==> src/rtl/arb_mux_if.sv <==
// Handshake bundle between an N-channel producer side and one consumer side,
// arbitrated by arb_mux. "slave" is the arbiter's view, "master" is the view
// of whatever drives the channels and consumes the output.
interface arb_mux_if #(
    parameter int NBITS   = 8,
    parameter int NINPUTS = 4
);
    localparam int SW = $clog2(NINPUTS);

    logic [NINPUTS-1:0]       in_val;
    logic [NINPUTS-1:0]       in_rdy;
    logic [NINPUTS*NBITS-1:0] in_msg;
    logic                     out_val;
    logic                     out_rdy;
    logic [NBITS-1:0]         out_msg;
    logic [SW-1:0]            out_sel;

    modport slave (
        input  in_val, in_msg, out_rdy,
        output in_rdy, out_val, out_msg, out_sel
    );

    modport master (
        output in_val, in_msg, out_rdy,
        input  in_rdy, out_val, out_msg, out_sel
    );
endinterface

==> src/rtl/arb_mux.sv <==
// N-to-1 arbitrating mux with a single registered output stage.
// Round-robin (RR=1) or fixed lowest-index priority (RR=0). The output
// register reloads in the same cycle it drains, so throughput is one
// message per cycle.
module arb_mux #(
    parameter int NBITS   = 8,
    parameter int NINPUTS = 4,
    parameter int RR      = 1
) (
    input logic      clk,
    input logic      reset_n,
    arb_mux_if.slave bus
);
    localparam int SW = $clog2(NINPUTS);

    logic [SW-1:0]      ptr_q;
    logic [SW-1:0]      grant;
    logic               any_val;
    logic               can_load;
    logic               in_xfer;
    logic [NINPUTS-1:0] in_rdy;

    logic               out_val_q, out_val_d;
    logic [NBITS-1:0]   out_msg_q, out_msg_d;
    logic [SW-1:0]      out_sel_q, out_sel_d;

    // Grant: first valid channel scanning upward from ptr with wrap-around.
    // With RR=0 ptr is tied to zero, which degenerates into lowest-index-wins.
    always_comb begin
        // NOTE: every variable written here gets a default before any branch,
        // otherwise the tool infers a latch to hold the old value.
        grant   = '0;
        any_val = 1'b0;
        for (int k = 0; k < NINPUTS; k++) begin
            int idx;
            // ptr < NINPUTS and k < NINPUTS, so one subtraction wraps the sum.
            idx = int'(ptr_q) + k;
            if (idx >= NINPUTS) idx = idx - NINPUTS;
            if (!any_val && bus.in_val[idx]) begin
                any_val = 1'b1;
                grant   = SW'(idx);
            end
        end
    end

    // Ready goes only to the granted channel, and only when the output slot
    // is free or draining this cycle. reset_n gates it so no channel sees a
    // handshake while the block is held in reset.
    always_comb begin
        can_load = ~out_val_q | bus.out_rdy;
        in_xfer  = can_load & any_val & reset_n;
        in_rdy   = '0;
        if (in_xfer) in_rdy[grant] = 1'b1;
    end

    // Output register next state: load on an input transfer, drop valid on a
    // bare output transfer, otherwise hold.
    always_comb begin
        out_val_d = out_val_q;
        out_msg_d = out_msg_q;
        out_sel_d = out_sel_q;
        if (in_xfer) begin
            out_val_d = 1'b1;
            out_msg_d = bus.in_msg[int'(grant)*NBITS +: NBITS];
            out_sel_d = grant;
        end else if (out_val_q && bus.out_rdy) begin
            out_val_d = 1'b0;
        end
    end

    // Output register state.
    always_ff @(posedge clk or negedge reset_n) begin
        if (!reset_n) begin
            // NOTE: sequential state uses non-blocking assignments so every
            // flop samples its inputs from before the edge.
            out_val_q <= 1'b0;
            out_msg_q <= '0;
            out_sel_q <= '0;
        end else begin
            out_val_q <= out_val_d;
            out_msg_q <= out_msg_d;
            out_sel_q <= out_sel_d;
        end
    end

    if (RR != 0) begin : g_rr
        logic [SW-1:0] ptr_d;

        // Pointer advances past the winner on each input transfer; the
        // explicit wrap keeps it below NINPUTS for non-power-of-two counts.
        always_comb begin
            ptr_d = ptr_q;
            if (in_xfer) begin
                ptr_d = (int'(grant) == NINPUTS - 1) ? '0 : grant + SW'(1);
            end
        end

        // Round-robin pointer state.
        always_ff @(posedge clk or negedge reset_n) begin
            if (!reset_n) ptr_q <= '0;
            else          ptr_q <= ptr_d;
        end
    end else begin : g_fp
        assign ptr_q = '0;
    end

    assign bus.in_rdy  = in_rdy;
    assign bus.out_val = out_val_q;
    assign bus.out_msg = out_msg_q;
    assign bus.out_sel = out_sel_q;
endmodule

==> src/flat_wrapper.sv <==
// flat-port wrapper written by rule: the top's interface ports become plain ports
module arb_mux_flat 
#(
    parameter int NBITS   = 8,
    parameter int NINPUTS = 4,
    parameter int RR      = 1
)
  (clk, reset_n, bus_in_val, bus_in_msg, bus_out_rdy, bus_in_rdy, bus_out_val, bus_out_msg, bus_out_sel);
  arb_mux_if #(.NBITS(NBITS), .NINPUTS(NINPUTS)) bus_i ();
  input logic clk;
  input logic reset_n;
  input wire logic [$bits(bus_i.in_val)-1:0] bus_in_val;
  input wire logic [$bits(bus_i.in_msg)-1:0] bus_in_msg;
  input wire logic [$bits(bus_i.out_rdy)-1:0] bus_out_rdy;
  output wire logic [$bits(bus_i.in_rdy)-1:0] bus_in_rdy;
  output wire logic [$bits(bus_i.out_val)-1:0] bus_out_val;
  output wire logic [$bits(bus_i.out_msg)-1:0] bus_out_msg;
  output wire logic [$bits(bus_i.out_sel)-1:0] bus_out_sel;
  assign bus_i.in_val = bus_in_val;
  assign bus_i.in_msg = bus_in_msg;
  assign bus_i.out_rdy = bus_out_rdy;
  assign bus_in_rdy = bus_i.in_rdy;
  assign bus_out_val = bus_i.out_val;
  assign bus_out_msg = bus_i.out_msg;
  assign bus_out_sel = bus_i.out_sel;
  arb_mux #(.NBITS(NBITS), .NINPUTS(NINPUTS), .RR(RR)) u_core (.clk(clk), .reset_n(reset_n), .bus(bus_i));
endmodule
==> config.mk <==
export PLATFORM = ihp-sg13g2
export DESIGN_NAME = arb_mux_flat
export DESIGN_NICKNAME = d
export VERILOG_FILES = /design/src/rtl/arb_mux_if.sv /design/src/rtl/arb_mux.sv /design/src/flat_wrapper.sv
export SDC_FILE = /design/constraint.sdc
export NUM_CORES = 1
export LEC_CHECK = 0
export ABC_AREA = 1
export BUFFER_PORTS_ARGS = -buffer_cell sg13g2_buf_2
export CAP_MARGIN = 20
export CORE_MARGIN = 18
export CORE_UTILIZATION = 33
export DETAILED_ROUTE_END_ITERATION = 16
export PLACE_DENSITY_LB_ADDON = 0.12
export SETUP_SLACK_MARGIN = 0.5
export SKIP_LAST_GASP = 1
export SYNTH_ARGS = -nofsm -noshare
export SYNTH_HDL_FRONTEND = slang
export SYNTH_SLANG_ARGS = --single-unit
==> constraint.sdc <==
create_clock -name clk -period 1.8 [get_ports clk]
set_input_delay 0 -clock clk [delete_from_list [all_inputs] [get_ports clk]]
set_output_delay 0 -clock clk [all_outputs]
set_load 0.01 [all_outputs]
* Yosys cells after proc, flatten, opt, wreduce, memory -nomap -nowiden
Index checks and enable logic that the tools add are counted.
Word-level totals: register bits after elaboration 13, input bits 39, output and inout port bits 15, logic and storage cells 67
Cells by class: add/sub/neg operators 8, order comparisons 10, equal/unequal tests 1, shift-type cells 1, multiplexer cells 30, bitwise operators 4, reduce and logical (&&, ||, !) cells 9
Operator list (number):
- 32-bit by 4-bit less-than comparator with 1-bit output (second input constant) | 4
- 32-bit two-way mux | 4
- 32-bit by 4-bit >= comparator with 1-bit output (second input constant) | 3
- 32-bit by 4-bit subtractor with 32-bit output (second input constant) | 3
- 32-bit by 6-bit variable part select with 8-bit output | 1
- 1-bit two-way mux | 15
- 2-bit two-way mux | 5
- 1-bit binary-select mux with 2-bit select | 4
- 2-bit by 2-bit adder with 3-bit output (second input constant) | 2
- 1-bit logical AND | 5
- 4-bit two-way mux | 1
- 2-bit by 3-bit subtractor with 4-bit output (second input constant) | 1
- 2-bit by 1-bit adder with 3-bit output (second input constant) | 1
- 2-bit by 3-bit >= comparator with 1-bit output (second input constant) | 1
- 1-bit zero test | 3
- 2-bit by 3-bit less-than comparator with 1-bit output (second input constant) | 1
- 2-bit by 1-bit adder with 2-bit output (second input constant) | 1
- 1-bit AND | 2
- 1-bit demux with 2-bit select | 1
- 2-bit by 1-bit == test with 1-bit output (second input constant) | 1
- 2-bit by 1-bit >= comparator with 1-bit output (second input constant) | 1
- 2-bit nonzero test | 1
- 1-bit NOT | 1
- 1-bit OR | 1

* Logic depth before layout (Yosys ltp)
Gate-level depths: netlist of run 1.
depth in word-level cells 20, depth in mapped cells 13, mapped depth without buffers 13

* Worst setup path after synthesis of run 1
Ideal clock, no wire load.
kind register to register, start register u_core.ptr_q[0], end register u_core.ptr_q[1], library setup time 0.130 ns, data arrival time 1.118 ns, required time 1.670 ns, slack 0.553 ns, cell stages (with the launch flop) 12, path buffers 2, clock period less this slack 1.247 ns, cells stage by stage dfrbpq_1 > buf_8 > xnor2_1 > nor2_1 > nor2_2 > nand3_1 > nand3_1 > buf_2 > nand2_1 > nor2_1 > nor2_1 > o21ai_1
On the way: cells in the longest elaborated chain, start to end 17, elaborated cells on any way between the ends 46, classes of those cells add/sub (8); order compare (4); eq/ne (1); mux (25); bitwise (2); reduce/logical (6)
RTL lines:
- from (decl) | RTL line arb_mux.sv:16 | logic [SW-1:0] ptr_q;
- from (signal assigned) | RTL line arb_mux.sv:101 | else ptr_q <= ptr_d;
- branches (longest 17 deep; another with 32-bit by 4-bit subtractor with 32-bit output)
Parallel ways; which one is timed is not known. The select of a mux whose other input is x is not followed. A chain may end at the register's enable or synchronous reset.

* Worst setup path after layout of run 1
start register u_core.ptr_q[0], end register u_core.out_msg_q[2], in the netlist u_core.bus.out_msg[2]
On the way: cells in the longest elaborated chain, start to end 17, elaborated cells on any way between the ends 44, classes of those cells add/sub (7); order compare (4); shift (1); mux (24); bitwise (2); reduce/logical (6)
RTL lines:
- branches (longest 17 deep; another with 32-bit by 4-bit subtractor with 32-bit output)
- to (signal assigned) | RTL line arb_mux.sv:81 | out_msg_q <= out_msg_d;
- to (decl) | RTL line arb_mux.sv:24 | logic [NBITS-1:0] out_msg_q, out_msg_d;
Parallel ways; which one is timed is not known. The select of a mux whose other input is x is not followed.

==> impl_metrics.json, run 1 <==
{
  "outcome": "finished, final reports clean",
  "dr.first_iter.drc_count": 83,
  "clock-sinks": 13,
  "die_h_um": 113,
  "hold_start": "bus_in_msg[20]",
  "synthCells": 173,
  "nWellTaps": 0,
  "root_buffer": "buf_4",
  "grt_usage": 0.0586,
  "syn_area_per_cell_um2": 11.2,
  "die_area_um2": 12700,
  "core_um2": 5770,
  "critPathRequiredTime_ps": 1860,
  "maxCapViolCount": 0,
  "start_util": 0.336,
  "rsz0062_at_grt": "true",
  "cts_max_path_buffers": 2,
  "ys_ff_latch": 13,
  "path_class": "register to register",
  "synth_top_area_share": 0.328,
  "drv_fanout": 0,
  "grt_pass1_wl_um": 8190,
  "grt_pass1_vias": 1347,
  "reg2reg_from": "u_core.ptr_q[0]$_DFFE_PN0P_",
  "setup_viol": 0,
  "min_path_type": "primary input to register",
  "fin_crit_sh": 0.792,
  "gp_congestion": 0.526,
  "cp_slowest_cell": "dfrbpq_2",
  "synth_nets": 212,
  "htree_levels": 1,
  "route.detailed.drc": 0,
  "clock.fmax_mhz": 701,
  "final_cells": 262,
  "clk_latency_ps": 180,
  "wire_per_inst_um": 21.1,
  "critPathLaunchType": "register",
  "numCtsBuffers": 3,
  "ant_nets": 0,
  "routed_wl_um": 5520,
  "drtPass1Iterations": 4,
  "cp.arrival_ps": 1490,
  "fin_skew_ps": 4.66,
  "slowest_delay_ps": 240,
  "ios": 54,
  "worstMarginPinSlew_ps": 228,
  "diodes": 0,
  "place_ws_ps": 271,
  "ys_warn_count": 1,
  "critical_path.max_fanout": 8,
  "clk_pin_slew_ps": 50,
  "slew_headroom": 0.909,
  "place_area_um2": 2440,
  "row_count": 20,
  "hpwl_um": 4240,
  "finalWorstSetupSlack_ps": 374,
  "yosysTopAreaCell": "dfrbpq_1",
  "final_nets": 302,
  "vias_per_cell": 5.23,
  "setup_tns_ps": 0,
  "vias": 1369,
  "area_delta_synth_final_pct": 47.9,
  "die_x_um": 113,
  "grt_max_degree": 9,
  "synth.distinct_cells": 20,
  "crit_chain": "buf_8, nand2_2, nand2_2, nor2_2, o21ai_1, buf_1, nand2_2, nor2b_2, nor2_2, buf_8, nand2_2, nand3_1, nor2b_1, nor2_1",
  "fin_area_um2": 2870,
  "antenna_found_initial": 0,
  "place_inst": 232,
  "syn_area_um2": 1940,
  "yosysSeqAreaShare": 0.328,
  "layout-drive-gt1-share": 0.397,
  "critPathCaptureType": "register",
  "drv_slew": 0,
  "crit_top_cell": "nand2_2",
  "grt.overflow.total": 0,
  "hold_viol_final": 0,
  "cts_tree": "built",
  "portBuffers": 53,
  "ys_top_cells_by_area": "dfrbpq_1, nand2_1, nand3_1, nor2_1, a21oi_1",
  "fin_crit_ps": 1430,
  "crit_path_start": "u_core.ptr_q[0]$_DFFE_PN0P_"
}
-- metrics by stage --
step | hold slack (ps) | utilization
3_3_place_gp | 160 | 0.423
5_1_grt | 44.6 | 0.498
4_1_cts | 34.5 | 0.474
2_1_floorplan | 81.5 | -
6_report | 37.9 | 0.498
3_5_place_dp | 158 | 0.423
-- worst max-delay path: cells and delay by family, from the launching register on --
kind                   cells  cell delay (ps)
buffers and inverters      3              310
DFF                        1              240
and+or+nand+nor           10              660
AOI/OAI and AO/OA          1              120
-- area by class of cell --
class	count	area, um^2
inverter	14	87.1
clock buffer	3	43.5
sequential	13	640
fill	378	2900
multi-input combinational	140	1250
clock inverter	1	5.44
timing repair buffer	91	846
-- Yosys cell counts --
master and n:
nand3_1 24, buf_8 1, nor2_1 28, nor2_2 3, xor2_1 1, buf_1 2
inv_1 13, nand2_2 1, a21o_1 1, xnor2_1 1, inv_2 1, nor2b_1 10
o21ai_1 5, a21oi_1 14, nand2_1 50, nor2b_2 1, dfrbpq_1 13, buf_4 1
buf_2 2, nand4_1 1
-- flip-flops by register name (all words and copies together) (netlist names) --
name                cells
u_core.bus.out_msg      8
u_core.bus.out_val      1
u_core.ptr_q            2
u_core.bus.out_sel      2
-- metal layers --
metal,vias to the layer above,wire (um),GRT usage
Metal1,742,-,-
Metal2,588,2770,0.134
Metal3,37,2580,0.101
Metal4,2,178,0.00383
Metal5,-,1,0
-- kinds of logic after synthesis --
logic type / synth area share
xor+xnor: 0.0150
flops: 0.328
buf+inv: 0.0766
compound gates: 0.0953
simple gates: 0.485
-- timing repair --
action | 4_1_cts | 5_1_grt
pin swaps | 11 | 17
hold buffers | 1 | 0
gates cloned | 0 | 0
endpoints found under the setup margin | 14 | 17
resized for setup | 27 | 19
setup buffers | 14 | 11
endpoints found under the hold margin | 1 | 0
-- path summary, 6_finish.rpt --
kind	end	slack, ps	cells past startpoint
max	u_core.bus.out_msg[2]$_DFFE_PN0P_	370	14
min	u_core.bus.out_msg[4]$_DFFE_PN0P_	40	3
max reg2reg	u_core.bus.out_msg[2]$_DFFE_PN0P_	370	14
min reg2reg	u_core.bus.out_sel[1]$_DFFE_PN0P_	300	2
max in group asynchronous	u_core.ptr_q[0]$_DFFE_PN0P_	1440	2
min in group asynchronous	u_core.bus.out_msg[5]$_DFFE_PN0P_	60	1
-- layout by cell type, fill, tap and decap left out, drive strengths merged --
cell	Yosys	final
nand2	51	51
nor2b	11	11
a21oi	14	14
nand4	1	1
buf	6	93
dlygate4sd3	0	1
nor2	31	31
inv	14	15
a21o	1	1
xor2	1	1
dfrbpq	13	13
o21ai	5	5
xnor2	1	1
nand3	24	24
Power of run 1 is not shown: default switching activity piles up to over one toggle a cycle in this logic, so the estimate is an artifact.
==> run 2: changes to the inputs <==
==> constraint.sdc (replaced) <==
create_clock -name clk -period 1.44 [get_ports clk]
set_input_delay 0 -clock clk [delete_from_list [all_inputs] [get_ports clk]]
set_output_delay 0 -clock clk [all_outputs]
set_load 0.01 [all_outputs]
==> run 2 against run 1 <==
  * Highest routed layer is now Metal4
  * First-iteration DRC count decreased by 46%
  * Global-route usage about the same
  * Flip-flop and latch count unchanged
  * Clock skew decreased by 1.6 ps
  * Clock-buffer cell count unchanged
  * Design area increased by 2.2%
  * Non-clock buffer count decreased by 5
  * Register-to-register slack got worse by 350 ps
  * Core utilization increased by 1.1 points
  * Wire length decreased by 5.6%
==> impl_metrics.json, run 2 (same netlist as run 1, synthesis figures left out) <==
{
  "ios": 54,
  "clock.fmax_mhz": 708,
  "critPathRequiredTime_ps": 1490,
  "critPathLaunchType": "register",
  "hold_viol_final": 0,
  "die_area_um2": 12700,
  "rsz0062_at_grt": "true",
  "final_util": 0.509,
  "grt_pass1_vias": 1352,
  "multi_input_area_um2": 1320,
  "critical_path.max_fanout": 7,
  "layout-drive-gt1-share": 0.482,
  "layout_commonest_cell": "buf_2",
  "grt_usage": 0.0581,
  "setup_viol": 0,
  "path_buf_inv": 2,
  "grt_pass1_wl_um": 8190,
  "fin_crit_sh": 0.980,
  "slowest_delay_ps": 260,
  "routed_wl_um": 5210,
  "route.detailed.drc": 0,
  "antenna_found_initial": 0,
  "hpwl_um": 4170,
  "drtPass1Iterations": 4,
  "grt.overflow.total": 0,
  "maxCapViolCount": 0,
  "clk_pin_slew_ps": 50,
  "regArea_um2": 640,
  "place_inst": 235,
  "area_delta_synth_final_pct": 51.2,
  "nWellTaps": 0,
  "cts_tree": "built",
  "vias": 1309,
  "cts_max_path_buffers": 2,
  "root_buffer": "buf_4",
  "slew_headroom": 0.909,
  "clock-sinks": 13,
  "vias_per_cell": 5.09,
  "outcome": "finished, final reports clean",
  "crit_top_cell": "nor2_2",
  "fin_skew_ps": 3.03,
  "gp_congestion": 0.509,
  "grt_max_degree": 9,
  "cp.arrival_ps": 1470,
  "die_h_um": 113,
  "final_nets": 297,
  "final_cells": 257,
  "row_count": 20,
  "drv_slew": 0,
  "fillers": 384,
  "drv_fanout": 0,
  "diodes": 0,
  "numCtsBuffers": 3,
  "path_class": "register to register",
  "portBuffers": 53,
  "critPathCaptureType": "register",
  "dr.first_iter.drc_count": 45,
  "core_um2": 5770,
  "min_path_type": "primary input to register",
  "clk_latency_ps": 170,
  "final_cell_mix": "buf_2, nand2_1, nand2_2, nand3_1, buf_1",
  "htree_levels": 1,
  "crit_chain": "xnor2_1, nor2_2, nor2_2, nand3_1, buf_1, nor2b_2, nor2_2, buf_8, nand2_1, nand3_1, nor2b_1, nor2_1",
  "largest_reg_flops": 8,
  "cp_top_family": "simple AND/OR/NAND/NOR gates",
  "wire_per_inst_um": 20.3,
  "die_x_um": 113,
  "ant_nets": 0,
  "start_util": 0.336,
  "cp_slowest_cell": "dfrbpq_2",
  "fin_crit_ps": 1410,
  "worstMarginPinSlew_ps": 229
}
-- run 2: routing by layer --
metal / wire, um / GRT usage / vias up / share of wire
Metal2: 2890 / 0.142 / 560 / 0.56
Metal1: - / - / 731 / -
Metal5: 0 / 0 / - / 0
Metal4: 70 / 0 / 0 / 0.013
Metal3: 2250 / 0.0958 / 18 / 0.43
-- run 2: final cells by class --
class / instances / area share
clock buffers: 3 / 0.0148
clock inverters: 1 / 0.00185
inverters: 14 / 0.0297
multi-input cells: 140 / 0.448
flip-flops and latches: 13 / 0.218
repair buffers: 86 / 0.287
-- run 2: final timing paths --
path | slack [ps] | startpoint | depth (start not counted) | endpoint
setup / recovery | 30 | u_core.ptr_q[0]$_DFFE_PN0P_ | 12 | u_core.bus.out_msg[5]$_DFFE_PN0P_
hold / removal | 40 | bus_in_msg[23] | 3 | u_core.bus.out_msg[7]$_DFFE_PN0P_
setup reg to reg | 30 | u_core.ptr_q[0]$_DFFE_PN0P_ | 12 | u_core.bus.out_msg[5]$_DFFE_PN0P_
hold reg to reg | 300 | u_core.bus.out_sel[1]$_DFFE_PN0P_ | 2 | u_core.bus.out_sel[1]$_DFFE_PN0P_
max in group asynchronous | 1070 | reset_n | 2 | u_core.bus.out_msg[2]$_DFFE_PN0P_
min in group asynchronous | 60 | reset_n | 1 | u_core.bus.out_msg[4]$_DFFE_PN0P_
-- run 2: per-stage QoR --
stage                     setup slack [ps]  instance area (um^2)  setup TNS (ps)  hold WS, ps
after floorplan                        243                  2000               0         81.5
after global placement                33.8                  2530               0          158
after detailed placement              35.6                  2530               0          155
after CTS                             67.7                  2830               0         32.8
after global routing                 -79.5                  2940            -705         40.7
final                                 28.4                  2940               0         43.6
-- run 2: repair_timing --
item,CTS,global route
pin swaps,13,18
hold endpoints to repair,1,0
hold buffers,1,0
setup buffers,12,5
cloned,0,0
resized for setup,34,16
endpoints found under the setup margin,17,17
-- run 2: worst register-to-register path, stage by stage (launching register included) --
cell      delay, ps
dfrbpq_2        260
xnor2_1         200
nor2_2           80
nor2_2           80
nand3_1         100
buf_1            90
nor2b_2         110
nor2_2           80
buf_8           100
nand2_1          50
nand3_1          50
nor2b_1          40
nor2_1           60
Power of run 2 is left out for the same reason.
